$ cat src/rtl/add_pipe_approx.sv
// ============================================================================
// add_pipe_approx
// ----------------------------------------------------------------------------
// Pipelined unsigned adder of two WIDTH-bit operands. Each beat can use exact
// addition or the lower-part-OR approximation. Carry propagation is split into
// SEGMENTS registered slices of SW = WIDTH/SEGMENTS bits. The block also counts
// how many delivered approximate results differ from the exact sum, and keeps
// the largest absolute error it has delivered.
//
// Parameters
//   WIDTH       operand width; the sum is WIDTH+1 bits
//   SEGMENTS    number of carry slices (WIDTH % SEGMENTS == 0)
//   APPROX_LSB  upper limit on the number of approximated LSBs
//
// Ports
//   clk        rising-edge clock
//   rst_n      asynchronous active-low reset
//   in_valid   operand beat valid
//   in_ready   beat accepted this cycle when in_valid is also high
//   a, b       operands
//   mode       0 = exact, 1 = approximate
//   k          requested number of approximated LSBs (used only when mode=1)
//   out_valid  result valid
//   out_ready  downstream accepts the result
//   sum        result (exact or approximate)
//   err_cnt    saturating count of delivered results with sum != exact
//   max_err    largest |exact - sum| delivered since reset or clear
//   clr_stats  synchronous clear of err_cnt and max_err
//
// Latency is SEGMENTS cycles after acceptance. All levels advance together
// whenever the output register is empty or is being drained.
// ============================================================================
module add_pipe_approx #(
  parameter int WIDTH      = 8,
  parameter int SEGMENTS   = 2,
  parameter int APPROX_LSB = 4
) (
  input  logic                       clk,
  input  logic                       rst_n,
  input  logic                       in_valid,
  output logic                       in_ready,
  input  logic [WIDTH-1:0]           a,
  input  logic [WIDTH-1:0]           b,
  input  logic                       mode,
  input  logic [$clog2(WIDTH+1)-1:0] k,
  output logic                       out_valid,
  input  logic                       out_ready,
  output logic [WIDTH:0]             sum,
  output logic [15:0]                err_cnt,
  output logic [WIDTH:0]             max_err,
  input  logic                       clr_stats
);

  localparam int KW = $clog2(WIDTH + 1);
  localparam int SW = WIDTH / SEGMENTS;
  localparam logic [KW-1:0] APPROX_CAP = KW'(APPROX_LSB);

  // --------------------------------------------------------------------------
  // Pipeline levels
  //   level 0        : captured beat (operands, approximation masks, exact sum)
  //   level j (1..S) : bits below j*SW of acc already hold result bits, bits
  //                    above still hold operand A. B and the masks ride along
  //                    unchanged, which gives the skew delay for the upper
  //                    slices.
  //   level S        : complete result; {carry, acc} is the sum.
  // --------------------------------------------------------------------------
  logic             valid_reg  [0:SEGMENTS];
  logic             valid_next [0:SEGMENTS];
  logic [WIDTH-1:0] acc_reg    [0:SEGMENTS];
  logic [WIDTH-1:0] acc_next   [0:SEGMENTS];
  logic [WIDTH:0]   exact_reg  [0:SEGMENTS];
  logic [WIDTH:0]   exact_next [0:SEGMENTS];
  logic             carry_reg  [1:SEGMENTS];
  logic             carry_next [1:SEGMENTS];
  logic [WIDTH-1:0] b_reg      [0:SEGMENTS-1];
  logic [WIDTH-1:0] b_next     [0:SEGMENTS-1];
  logic [WIDTH-1:0] m_reg      [0:SEGMENTS-1];
  logic [WIDTH-1:0] m_next     [0:SEGMENTS-1];
  logic [WIDTH-1:0] t_reg      [0:SEGMENTS-1];
  logic [WIDTH-1:0] t_next     [0:SEGMENTS-1];

  logic adv;

  // Everything shifts together; a stalled output freezes the whole pipe.
  assign adv       = out_ready | ~out_valid;
  assign in_ready  = adv;
  assign out_valid = valid_reg[SEGMENTS];
  assign sum       = {carry_reg[SEGMENTS], acc_reg[SEGMENTS]};

  // --------------------------------------------------------------------------
  // Input decode: effective depth and per-bit masks
  //   in_mask[i] : bit i is in the OR region (i < keff)
  //   in_top[i]  : bit i is the top OR bit (i == keff-1); its a&b becomes the
  //                carry into the exact region
  // --------------------------------------------------------------------------
  logic [KW-1:0]    keff;
  logic [WIDTH-1:0] in_mask;
  logic [WIDTH-1:0] in_top;

  always_comb begin
    keff = '0;
    if (mode) begin
      keff = (k > APPROX_CAP) ? APPROX_CAP : k;
    end
  end

  genvar gi;
  generate
    for (gi = 0; gi < WIDTH; gi++) begin : g_mask
      assign in_mask[gi] = (KW'(gi) < keff);
      assign in_top[gi]  = (KW'(gi + 1) == keff);
    end
  endgenerate

  assign valid_next[0] = in_valid;
  assign acc_next[0]   = a;
  assign b_next[0]     = b;
  assign m_next[0]     = in_mask;
  assign t_next[0]     = in_top;
  assign exact_next[0] = {1'b0, a} + {1'b0, b};

  // --------------------------------------------------------------------------
  // Carry slices: stage gi resolves bits [gi*SW +: SW] of level gi.
  // --------------------------------------------------------------------------
  generate
    for (gi = 0; gi < SEGMENTS; gi++) begin : g_stage
      logic             cin;
      logic [SW-1:0]    slice_sum;
      logic             slice_cout;
      logic [WIDTH-1:0] merged;

      if (gi == 0) begin : g_cin_zero
        assign cin = 1'b0;
      end else begin : g_cin_prev
        assign cin = carry_reg[gi];
      end

      always_comb begin
        logic c;
        logic ai;
        logic bi;
        c         = cin;
        ai        = 1'b0;
        bi        = 1'b0;
        slice_sum = '0;
        for (int i = 0; i < SW; i++) begin
          ai = acc_reg[gi][gi*SW + i];
          bi = b_reg[gi][gi*SW + i];
          if (m_reg[gi][gi*SW + i]) begin
            // OR region: no carry travels through it. Only the top bit of
            // the region launches a carry (its generate term).
            slice_sum[i] = ai | bi;
            c            = t_reg[gi][gi*SW + i] & ai & bi;
          end else begin
            slice_sum[i] = ai ^ bi ^ c;
            c            = (ai & bi) | (c & (ai ^ bi));
          end
        end
        slice_cout = c;
      end

      always_comb begin
        merged                 = acc_reg[gi];
        merged[gi*SW +: SW]    = slice_sum;
      end

      assign valid_next[gi+1] = valid_reg[gi];
      assign acc_next[gi+1]   = merged;
      assign carry_next[gi+1] = slice_cout;
      assign exact_next[gi+1] = exact_reg[gi];

      if (gi < SEGMENTS - 1) begin : g_fwd
        assign b_next[gi+1] = b_reg[gi];
        assign m_next[gi+1] = m_reg[gi];
        assign t_next[gi+1] = t_reg[gi];
      end
    end
  endgenerate

  // --------------------------------------------------------------------------
  // Level registers. Reset drops every in-flight beat.
  // --------------------------------------------------------------------------
  always_ff @(posedge clk or negedge rst_n) begin
    if (!rst_n) begin
      for (int l = 0; l <= SEGMENTS; l++) begin
        valid_reg[l] <= 1'b0;
        acc_reg[l]   <= '0;
        exact_reg[l] <= '0;
      end
      for (int l = 1; l <= SEGMENTS; l++) begin
        carry_reg[l] <= 1'b0;
      end
      for (int l = 0; l < SEGMENTS; l++) begin
        b_reg[l] <= '0;
        m_reg[l] <= '0;
        t_reg[l] <= '0;
      end
    end else if (adv) begin
      for (int l = 0; l <= SEGMENTS; l++) begin
        valid_reg[l] <= valid_next[l];
        acc_reg[l]   <= acc_next[l];
        exact_reg[l] <= exact_next[l];
      end
      for (int l = 1; l <= SEGMENTS; l++) begin
        carry_reg[l] <= carry_next[l];
      end
      for (int l = 0; l < SEGMENTS; l++) begin
        b_reg[l] <= b_next[l];
        m_reg[l] <= m_next[l];
        t_reg[l] <= t_next[l];
      end
    end
  end

  // --------------------------------------------------------------------------
  // Error statistics, updated on delivered results only.
  // The approximation can land on either side of the exact sum (the top OR
  // bit may inject a carry the exact sum does not have), so the error is
  // taken as an absolute difference.
  // --------------------------------------------------------------------------
  logic           xfer;
  logic           mismatch;
  logic [WIDTH:0] abs_diff;

  assign xfer     = out_valid & out_ready;
  assign mismatch = (sum != exact_reg[SEGMENTS]);
  assign abs_diff = (exact_reg[SEGMENTS] >= sum) ? (exact_reg[SEGMENTS] - sum)
                                                 : (sum - exact_reg[SEGMENTS]);

  always_ff @(posedge clk or negedge rst_n) begin
    if (!rst_n) begin
      err_cnt <= '0;
      max_err <= '0;
    end else if (clr_stats) begin
      // A clear outranks a transfer in the same cycle.
      err_cnt <= '0;
      max_err <= '0;
    end else if (xfer && mismatch) begin
      if (err_cnt != 16'hFFFF) begin
        err_cnt <= err_cnt + 16'd1;
      end
      if (abs_diff > max_err) begin
        max_err <= abs_diff;
      end
    end
  end

endmodule

$ cat config.mk
export PLATFORM = ihp-sg13g2
export DESIGN_NAME = add_pipe_approx
export DESIGN_NICKNAME = d
export VERILOG_FILES = /design/src/rtl/add_pipe_approx.sv
export SDC_FILE = /design/constraint.sdc
export NUM_CORES = 1
export LEC_CHECK = 0
export ABC_AREA = 0
export CAP_MARGIN = 15
export CORE_MARGIN = 30
export CORE_UTILIZATION = 55
export DETAILED_ROUTE_END_ITERATION = 7
export DONT_BUFFER_PORTS = 1
export PLACE_DENSITY = 0.77
export SLEW_MARGIN = 20
export SYNTH_ARGS = -nofsm -noshare
export SYNTH_HDL_FRONTEND = slang
export SYNTH_SLANG_ARGS = --single-unit
$ cat constraint.sdc
create_clock -name clk -period 2.2 [get_ports clk]
set_input_delay 0.11 -clock clk [delete_from_list [all_inputs] [get_ports clk]]
set_output_delay 0.11 -clock clk [all_outputs]
set_load 0.01 [all_outputs]
After elaboration in Yosys (flattened, before gate mapping)
Cells that the tools add are included.

storage, ports and cells
  bits of input ports = 26
  register bits after elaboration = 129
  logic and storage cells = 139
  output and inout bits = 36

cells by class
  $add $sub $neg = 4
  muxes and demuxes = 25
  magnitude comparators = 11
  bitwise gates (word level) = 64
  equality and inequality tests = 10
  reduce and logical (&&, ||, !) cells = 6

operator list
  operator               number
  $mux 16                3
  $mux 9                 4
  $and 1x1->1            32
  $sub 9x9->9            2
  $add 16x1->16 const B  1
  $eq 3x4->1 const A     4
  $lt 3x4->1 const A     4
  $mux 1                 16
  $ne 16x16->1 const B   1
  $or 1x1->1             16
  $xor 1x1->1            15
  $add 8x8->9            1
  $ge 9x9->1             1
  $gt 9x9->1             1
  $ne 9x9->1             1
  $eq 2x4->1 const A     2
  $lt 1x4->1 const A     2
  $lt 2x4->1 const A     2
  $mux 4                 2
  $reduce_bool 2->1      3
  $eq 1x4->1 const A     1
  $eq 4x4->1 const A     1
  $gt 4x3->1 const B     1
  $reduce_and 2->1       2
  2 further kinds        2

Logic depth before layout (Yosys ltp)
Gate-level depths: netlist of the first run.

  depth after elaboration = 13
  gate-level depth with buffers = 16
  mapped depth without buffers = 12

Least setup slack after synthesis of the first run
No wires, ideal clock.

  kind = register to register
  from = reg exact_reg[4] (netlist name)
  to = reg max_err[4]
  stages on the path, launching flop included = 16
  required time = 2078 ps
  arrival = 2043 ps
  path slack = 35 ps
  path buffers = 3
  clock period less this slack = 2165 ps
  library setup time = 122 ps
  cells stage by stage = dfrbpq_1 buf_16 xnor2_1 and2_1 o21ai_1 a221oi_1 buf_4 mux2_2 a22oi_1 mux2_2 nand4_1 a21o_1 a22oi_1 buf_8 nor2_2 mux2_1

between the ends
  longest elaborated chain between the ends = 5
  elaborated cells on any way between the ends = 13
  classes of those cells = add/sub (2); order compare (2); eq/ne (1); mux (4); reduce/logical (4)

ends and longest elaborated chain
  element                                                       line  source
  start: declaration                                            71    logic [WIDTH:0] exact_reg [0:SEGMENTS];
  start signal: indexed assignment                              202   exact_reg[l] <= exact_next[l];
  $sub 9x9->9 (tied with other cells)                           228   : (sum - exact_reg[SEGMENTS]);
  $mux 9                                                        227   assign abs_diff = (exact_reg[SEGMENTS] >= sum) ? (exact_reg[SEGMENTS] - sum)
  $gt 9x9->1 or $mux 9 (tied branches)                          242   if (abs_diff > max_err) begin
  $reduce_bool 2->1 (no source line) or $mux 9 (tied branches)  --
  $reduce_and 2->1 (no source line) or $mux 9 (tied branches)   --
  end signal: assignment                                        243   max_err <= abs_diff;
  end: declaration                                              50    output logic [WIDTH:0] max_err,

Several ways; a longest one is shown, not always the timed one. The select of a mux whose other input is x is not followed.
A chain may end at the register's enable or synchronous reset.

Final worst setup path of the first run
  from = reg acc_reg, in the netlist sum[1]
  to = reg max_err[1]

between the ends
  longest elaborated chain between the ends = 5
  elaborated cells on any way between the ends = 13
  classes of those cells = add/sub (2); order compare (2); eq/ne (1); mux (4); reduce/logical (4)

ends and longest elaborated chain
  element                                                       line  source
  start: declaration                                            69    logic [WIDTH-1:0] acc_reg [0:SEGMENTS];
  start signal: indexed assignment                              201   acc_reg[l] <= acc_next[l];
  $sub 9x9->9 (tied with other cells)                           228
  $mux 9                                                        227
  $gt 9x9->1 or $mux 9 (tied branches)                          242
  $reduce_bool 2->1 (no source line) or $mux 9 (tied branches)  --
  $reduce_and 2->1 (no source line) or $mux 9 (tied branches)   --

Several ways; a longest one is shown, not always the timed one. The select of a mux whose other input is x is not followed.

==> flow_summary_export.csv, run 1 <==
group,metric,value,unit
run_status,violations,"negative hold slack, max-fanout violations, negative setup slack",
final_layout,antenna_cells,0,
timing,rsz0062_at_grt,"true",
synthesis,ys_types,34,
floorplanning,num_rows,36,
floorplanning,initial_core_util,55.41,%
floorplanning,io_pins,62,
synthesis,ys_warn_count,1,
min_path,worstHoldStart,"clr_stats",
min_path,hp-class,"in2reg",
setup_path,path_max_fanout,7,
synthesis,syn_inst,627,
min_path,whs_path_depth,1,
cts,cts_root_buffer,"buf_4",
cts,cts_buffer_depth,2,
power_and_ir_drop,ir_drop,9.820,mV
setup_path,cp_data_required_time,2.42,ns
drt,dr.pass1.iters,4,
floorplanning,die-width,196.7,µm
floorplanning,die-area,0.03869,mm²
drt,vias,4725,
grt,grt_usage,6.282,%
placement,portBuffers,0,
timing,min_period,2.255,ns
final_layout,drive_gt1_share,6.267,%
setup_path,rr_worst_depth,14,
setup_path,path_class,"reg2reg",
timing,fmax,443.5,MHz
drt,detail-route-antenna-nets,0,
drt,drt_wl_total,18450,µm
setup_path,critPathArrivalTime,2.47,ns
cts,clk_latency,0.34,ns
grt,grt_remaining_overflow,0,
synthesis,syn_area,0.01028,mm²
cts,cts_sinks,100,
placement,gp_congestion,0.5130,
floorplanning,die_y,196.7,µm
setup_path,worstSetupEndpointType,"register",
timing,finalSetupViolCount,8,
grt,antenna_found_initial,0,
run_status,outcome,"finished, violations left",
floorplanning,num_tap_cells,0,
final_layout,final_cell_mix,"dfrbpq_1, nand2_1, o21ai_1, buf_1, nor2_1",
timing,drv_fanout,3,
grt,grt_max_degree,101,
final_layout,layout_commonest_cell,"dfrbpq_1",
setup_path,startpoint_type,"register",
timing,worst_pin_slew,0.3046,ns
setup_path,r2r_start,"sum[1]",
power_and_ir_drop,p_leak,511.8,nW
timing,slew_viol_final,0,
cts,cts_tree,"done",
synthesis,ys_seq_area_share,47.66,%
power_and_ir_drop,total_power,7.827,mW
timing,final.setup_skew,0.003730,ns
drt,detail_route.iter0.violations,273,
floorplanning,core,0.01855,mm²
final_layout,syn_to_final_growth,13.61,%
setup_path,rr_endpoint,"max_err[1]",
grt,grt_pass1_wl,28990,µm
grt,first_global_vias,4534,
synthesis,ys_ff_latch,100,
drt,post-route-drc-count,0,
timing,hold_violations,43,
timing,whs,-0.1790,ns
min_path,whs_endpoint,"max_err[1]",
placement,hpwl,13300,µm
cts,cts.clk_slew.worst_paths,0.04,ns
timing,period_share,102.5,%
run,drv_cap,0,
power_and_ir_drop,power_density,670.2,mW/mm²
timing,maxSlewHeadroom,87.85,%
setup_path,r2r_setup_slack,-0.05,ns
synthesis,avgSynthCellArea,16.39,µm²
drt,viasPerCell,6.437,
final_layout,layout.nets,750,
drt,routedWlPerCell,25.14,µm
final_layout,largest_reg_flops,18,
synthesis,syn-num-nets,653,
cts,numCtsBuffers,17,
final_layout,fill_cells,893,
timing,setup_slack,-0.05463,ns
cts,h-tree-depth,4,
[through the flow]
step	cells	TNS (ns)	setup WS (ns)	utilization [%]	area [µm²]
6_report	734	-0.2427	-0.05463	62.95	11680
5_1_grt	734	-1.332	-0.1938	62.95	11680
4_1_cts	727	-0.2421	-0.05082	62.00	11500
3_5_place_dp	648	-0.3720	-0.06453	55.64	10320
3_3_place_gp	648	0	0.03629	55.64	10320
2_1_floorplan	627	0	0.03486	-	10280
[layout make-up]
cell class / instances / area [µm²] / area share (%)
inverters: 31 / 170.6 / 1.461
multi-input cells: 458 / 4855 / 41.58
clock buffers: 17 / 391.9 / 3.356
repair buffers: 116 / 1288 / 11.03
clock inverters: 12 / 65.32 / 0.5594
flip-flops and latches: 100 / 4906 / 42.01
[worst max path at each step]
stage            startpoint          to  slack (ns)  depth (start not counted)
5_1_grt              sum[0]  max_err[1]       -0.19                         15
6_report             sum[1]  max_err[1]       -0.05                         14
2_1_floorplan  exact_reg[4]  max_err[4]        0.03                         15
4_1_cts              sum[1]  max_err[1]       -0.05                         14
3_5_place_dp         sum[1]  max_err[1]       -0.06                         15
3_3_place_gp         sum[1]  max_err[2]        0.04                         15
[power by group]
group / total [mW] / switching [mW] / internal, mW
sequential: 3.43 / 0.276 / 3.15
combinational: 3.38 / 1.72 / 1.66
clock: 1.02 / 0.455 / 0.566
[cells in the mapped netlist]
library cell    n  share of area, %
mux2_2          2              0.39
buf_4           3              0.42
nor3_1         14               1.2
nor2b_2         1              0.12
and3_1          2              0.25
nor2_1         59               4.2
a22oi_1         4              0.42
xnor2_1        29               4.1
nand3_1        21               1.9
nand3b_1        7              0.86
nor4_1          2              0.21
and4_1          2              0.28
a21oi_1        33               2.9
dfrbpq_1      100                48
buf_8           3              0.69
buf_2           2              0.18
or3_1           8              0.99
nor2b_1        17               1.5
or4_1           2              0.28
xor2_1         25               3.5
nand2_1        69               4.9
a21o_1         15               1.9
mux2_1         41               7.2
buf_16          1              0.44
buf_1          29               2.0
a221oi_1        6              0.85
nor2_2          1              0.11
or2_1           5              0.44
nand4_1        13               1.4
and2_1          7              0.62
inv_1          30               1.6
o21ai_1        66               5.8
inv_2           1             0.071
nand2b_1        7              0.62
[timing repair]
action,in CTS,in global routing
hold buffers,39,2
setup buffers,11,6
resized for setup,3,18
pin swaps,12,17
endpoints found under the hold margin,158,83
setup endpoints to repair,8,16
[critical path: stages (launching register included)]
cell      delay [ns]
dfrbpq_2        0.19
nand2b_1        0.10
a221oi_1        0.21
o21ai_1         0.11
a221oi_1        0.18
buf_2           0.16
mux2_2          0.21
a22oi_1         0.12
mux2_2          0.22
nand4_1         0.05
a21o_1          0.11
a22oi_1         0.10
buf_2           0.13
or3_1           0.17
a21oi_2         0.07
[per-layer routing]
layer | routed length, µm | global-route usage (%) | up-vias | share of wire, %
Metal1 | - | - | 2411 | -
Metal2 | 10160 | 16.38 | 2186 | 55
Metal3 | 7658 | 9.506 | 128 | 41
Metal4 | 632 | 0 | 0 | 3.4
Metal5 | 0 | 0 | - | 0
[cell families after synthesis]
family / after synthesis / synth area share (%)
simple gates: 237 / 19.79
compound gates: 124 / 11.86
flops: 100 / 47.66
buf+inv: 69 / 5.437
xor+xnor: 54 / 7.626
mux: 43 / 7.626
Note: power is estimated with default switching activity, not from simulation.
==> run 2: changes to the inputs <==
CORE_MARGIN = not set   (was 30)
CTS_BUF_LIST = sg13g2_buf_2   (was not set)
==> run 2 against run 1 <==
  * The flow finishes with violations (max-fanout violations, negative setup slack)
  * Worst hold slack better by 0.21 ns
  * Largest power group is now combinational logic
  * Cell area is 1.1% lower
  * Maximum frequency down 0.26%
==> flow_summary_export.csv, run 2 (synthesized netlist as in run 1, its figures left out) <==
group,metric,value,unit
run_status,outcome,"finished, violations left",
run_status,violations,"max-fanout violations, negative setup slack",
final_layout,largest_reg_flops,18,
timing,finalSetupViolCount,8,
drt,vias,4642,
floorplanning,die-width,171.7,µm
drt,dr.pass1.iters,4,
setup_path,cp_slowest_stage_delay,0.22,ns
timing,drv_fanout,3,
floorplanning,num_rows,35,
grt,antenna_found_initial,0,
placement,hpwl,12670,µm
setup_path,r2r_start,"sum[1]",
drt,viasPerCell,6.281,
run,drv_cap,0,
timing,fmax,442.4,MHz
grt,grt_max_degree,101,
cts,cts_buffer_depth,2,
floorplanning,die-area,0.02948,mm²
final_layout,antenna_cells,0,
drt,detail-route-antenna-nets,0,
cts,clk_latency,0.34,ns
final_layout,multi_input_area,0.004868,mm²
cts,cts.clk_slew.worst_paths,0.08,ns
timing,hold_violations,0,
timing,period_share,102.8,%
placement,gp_congestion,0.5141,
cts,cts_root_buffer,"buf_2",
timing,slew_viol_final,0,
drt,routedWlPerCell,24.25,µm
setup_path,startpoint,"sum[1]",
cts,numCtsBuffers,17,
drt,drt_wl_total,17920,µm
final_layout,layout_commonest_cell,"dfrbpq_1",
power_and_ir_drop,p_leak,477.4,nW
grt,first_global_vias,4546,
cts,cts_sinks,100,
timing,maxSlewHeadroom,86.71,%
final_layout,utilization,64.01,%
min_path,hp-class,"in2reg",
floorplanning,initial_core_util,56.99,%
grt,grt_remaining_overflow,0,
setup_path,rr_endpoint,"max_err[4]",
floorplanning,core,0.01804,mm²
setup_path,critPathArrivalTime,2.49,ns
timing,tns,-0.3298,ns
drt,post-route-drc-count,0,
timing,final.setup_skew,0.01449,ns
final_layout,fill_cells,878,
timing,setup_slack,-0.06058,ns
cts,cts_tree,"done",
power_and_ir_drop,total_power,7.496,mW
setup_path,worstSetupEndpointType,"register",
drt,detail_route.iter0.violations,355,
setup_path,rr_worst_depth,14,
placement,portBuffers,0,
cts,h-tree-depth,4,
setup_path,crit_chain,"nand2b_1 > a221oi_1 > o21ai_1 > a221oi_1 > buf_8 > mux2_2 > a22oi_1 > mux2_2 > nand3_1 > nor2b_1 > a22oi_1 > buf_1 > nor2_2 > mux2_1",
final_layout,design_area,0.01155,mm²
timing,rsz0062_at_grt,"true",
setup_path,path_max_fanout,8,
final_layout,drive_gt1_share,5.548,%
floorplanning,die_y,171.7,µm
final_layout,syn_to_final_growth,12.32,%
setup_path,r2r_setup_slack,-0.06,ns
final_layout,final_cell_mix,"dfrbpq_1, nand2_1, buf_1, o21ai_1, nor2_1",
floorplanning,io_pins,62,
setup_path,cp_data_required_time,2.43,ns
setup_path,slowest_stage,"mux2_2",
final_layout,layout.nets,755,
grt,grt_pass1_wl,28760,µm
placement,dpl_cell_area,0.01032,mm²
timing,worst_pin_slew,0.3333,ns
timing,min_period,2.261,ns
setup_path,startpoint_type,"register",
power_and_ir_drop,power_density,649.3,mW/mm²
setup_path,crit_path_end,"max_err[4]",
grt,grt_usage,8.288,%
floorplanning,num_tap_cells,0,
power_and_ir_drop,ir_drop,13.53,mV
final_layout,seqCellArea,0.004904,mm²
setup_path,path_class,"reg2reg",
-- run 2: cell type report --
cell class	instances	share of cell area [%]
clock buffers	17	1.336
inverters	31	1.477
flip-flops and latches	100	42.48
multi-input cells	458	42.17
repair buffers	121	11.98
clock inverters	12	0.5658
-- run 2: per-stage QoR --
step	hold slack, ns	cells	setup WS [ns]
after detailed placement	0.1744	644	-0.05493
after floorplan	0.2056	627	0.03486
after CTS	-0.1867	717	-0.04364
after global routing	-0.0006389	739	-0.2298
final	0.03424	739	-0.06058
after global placement	0.1746	644	0.04884
-- run 2: how the worst min path moves through the flow --
| stage | slack [ns] | startpoint | end | cells after the start |
|---|---|---|---|---|
| 6_report | 0.03 | a[5] | exact_next[15] | 3 |
| 5_1_grt | -0.0006 | a[5] | exact_next[15] | 3 |
| 4_1_cts | -0.19 | clr_stats | max_err[3] | 1 |
| 3_5_place_dp | 0.17 | clr_stats | max_err[3] | 1 |
| 3_3_place_gp | 0.17 | clr_stats | max_err[2] | 1 |
| 2_1_floorplan | 0.21 | rst_n | acc_next[0] | 0 |
-- run 2: power by group --
| group | switching, mW | internal, mW |
|---|---|---|
| registers | 0.269 | 3.12 |
| logic | 1.77 | 1.78 |
| clock network | 0.387 | 0.168 |
-- run 2: repair_timing --
item                       4_1_cts  5_1_grt
setup endpoints to repair        7       14
setup buffers                    5       16
hold endpoints to repair       148      118
hold buffers                    39        7
resized for setup                4       12
pin swaps                        9       22
-- run 2: per-layer routing --
layer | part of all wire [%] | global-route usage (%) | wire, µm
Metal4 | 3.9 | 0 | 700
Metal2 | 57 | 22.71 | 10190
Metal5 | 0 | 0 | 0
Metal3 | 39 | 11.65 | 7031
-- run 2: critical path: cells and delay by family, from the launching register on --
| family | cells | cell delay, ns |
|---|---|---|
| buffers and inverters | 2 | 0.24 |
| AND/OR/NAND/NOR | 4 | 0.37 |
| flip-flops | 1 | 0.21 |
| AO/OA/AOI/OAI | 5 | 0.74 |
| multiplexers | 3 | 0.59 |
==> run 3: changes to the inputs <==
CORE_ASPECT_RATIO = 1.75   (was not set)
==> run 3 against run 2 <==
  * The run ends with negative hold slack, max-fanout violations, negative setup slack unresolved
  * Worst hold slack got worse by 0.23 ns
  * Total power increased by 1.0%
  * Global-route usage increased by 0.12 points
  * Utilization decreased by 1.0 points
  * Wire length decreased by 0.63%
  * Highest routed layer unchanged
==> flow_summary_export.csv, run 3 (synthesized netlist as in run 1, its figures left out) <==
group,metric,value,unit
cts,h-tree-depth,4,
floorplanning,io_pins,62,
drt,routedWlPerCell,24.13,µm
floorplanning,initial_core_util,56.32,%
cts,cts_sinks,100,
power_and_ir_drop,power_density,658.7,mW/mm²
setup_path,path_class,"reg2reg",
drt,viasPerCell,6.298,
final_layout,drive_gt1_share,4.878,%
setup_path,cp_data_required_time,2.43,ns
timing,setup_slack,-0.1746,ns
run_status,outcome,"finished, violations left",
grt,antenna_found_initial,0,
final_layout,antenna_cells,0,
min_path,hp-class,"in2reg",
floorplanning,num_tap_cells,0,
power_and_ir_drop,ir_drop,9.180,mV
timing,finalSetupViolCount,8,
grt,first_global_vias,4545,
final_layout,syn_to_final_growth,11.86,%
final_layout,utilization,63.00,%
timing,whs,-0.1948,ns
cts,cts.clk_slew.worst_paths,0.08,ns
drt,post-route-drc-count,0,
cts,clk_latency,0.35,ns
floorplanning,die_y,215.8,µm
timing,final.setup_skew,0.009340,ns
setup_path,worstSetupEndpointType,"register",
timing,fmax,421.1,MHz
run_status,violations,"negative hold slack, max-fanout violations, negative setup slack",
cts,cts_buffer_depth,2,
timing,drv_fanout,2,
timing,period_share,107.9,%
cts,cts_root_buffer,"buf_2",
drt,detail-route-antenna-nets,0,
timing,min_period,2.375,ns
drt,dr.pass1.iters,4,
floorplanning,die-area,0.02986,mm²
run,drv_cap,0,
setup_path,cp_slowest_stage_delay,0.21,ns
setup_path,slowest_stage,"a221oi_1",
drt,drt_wl_total,17810,µm
grt,grt_remaining_overflow,0,
floorplanning,core,0.01825,mm²
placement,gp_congestion,0.5140,
cts,numCtsBuffers,17,
placement,place_ws,-0.1113,ns
final_layout,largest_reg_flops,18,
grt,grt_max_degree,101,
timing,maxSlewHeadroom,90.49,%
final_layout,layout_commonest_cell,"dfrbpq_1",
placement,hpwl,12700,µm
drt,detail_route.iter0.violations,262,
cts,cts_tree,"done",
setup_path,critPathArrivalTime,2.61,ns
setup_path,path_max_fanout,8,
drt,vias,4648,
floorplanning,num_rows,47,
floorplanning,die-width,138.3,µm
setup_path,startpoint_type,"register",
grt,grt_usage,8.405,%
placement,portBuffers,0,
grt,grt_pass1_wl,28850,µm
final_layout,final_cell_mix,"dfrbpq_1, nand2_1, buf_1, o21ai_1, nor2_1",
power_and_ir_drop,p_leak,490.0,nW
setup_path,crit_chain,"buf_1 > nor2b_1 > a221oi_1 > o21ai_1 > a221oi_1 > buf_1 > mux2_2 > xor2_1 > a22oi_1 > nand4_1 > a21o_1 > a22oi_1 > buf_4 > or3_1 > a21oi_2",
final_layout,layout.nets,754,
timing,rsz0062_at_grt,"true",
timing,worst_pin_slew,0.2385,ns
timing,hold_violations,14,
timing,slew_viol_final,0,
## run 3: worst paths after layout
check	startpoint	to	slack (ns)	cells after the start
worst max-delay path	sum[1]	max_err[1]	-0.17	15
worst min-delay path	clr_stats	max_err[2]	-0.19	1
worst max register to register	sum[1]	max_err[1]	-0.17	15
worst min register to register	exact_next[6]	exact_reg[6]	0.30	2
max in group asynchronous	rst_n	acc_next[0]	1.63	2
min in group asynchronous	rst_n	acc_next[13]	0.50	2
## run 3: area by class of cell
type | count | area [µm²]
flip-flops and latches | 100 | 4901
clock inverters | 12 | 65.32
fillers | 913 | 6751
clock buffers | 17 | 154.2
repair buffers | 120 | 1361
multi-input cells | 458 | 4846
inverters | 31 | 170.6
## run 3: routing by layer
metal | GRT usage (%) | wire (µm)
Metal5 | 0 | 0
Metal4 | 0.2716 | 802
Metal3 | 11.00 | 6597
Metal2 | 24.28 | 10410
## run 3: what timing repair did
| action | in CTS | in global routing |
|---|---|---|
| resized for setup | 4 | 7 |
| pin swaps | 10 | 11 |
| hold buffers | 40 | 4 |
| setup buffers | 8 | 12 |
| hold endpoints to repair | 158 | 117 |
| setup endpoints to repair | 8 | 17 |
## run 3: critical path: cells and delay by family, from the launching register on
family | cells | cell delay (ns)
compound gates | 7 | 1.03
buf+inv | 3 | 0.36
simple gates | 3 | 0.34
flops | 1 | 0.20
mux | 1 | 0.19
xor+xnor | 1 | 0.13
## run 3: stage by stage
| stage | hold WS (ns) | area (µm²) | total power [mW] | std cells | TNS (ns) |
|---|---|---|---|---|---|
| 4_1_cts | -0.2181 | 11250 | 7.216 | 722 | -0.7235 |
| 3_3_place_gp | 0.1730 | 10300 | 6.329 | 645 | 0 |
| 2_1_floorplan | 0.2056 | 10280 | 5.953 | 627 | 0 |
| 5_1_grt | -0.2640 | 11500 | 8.049 | 738 | -2.963 |
| 3_5_place_dp | 0.1765 | 10300 | 6.451 | 645 | -0.7742 |
| 6_report | -0.1948 | 11500 | 7.574 | 738 | -1.261 |
## run 3: report_power, final
group | switching, mW | internal (mW)
Clock | 0.387 | 0.168
Sequential | 0.269 | 3.12
Combinational | 1.81 | 1.82
Total | 2.47 | 5.11
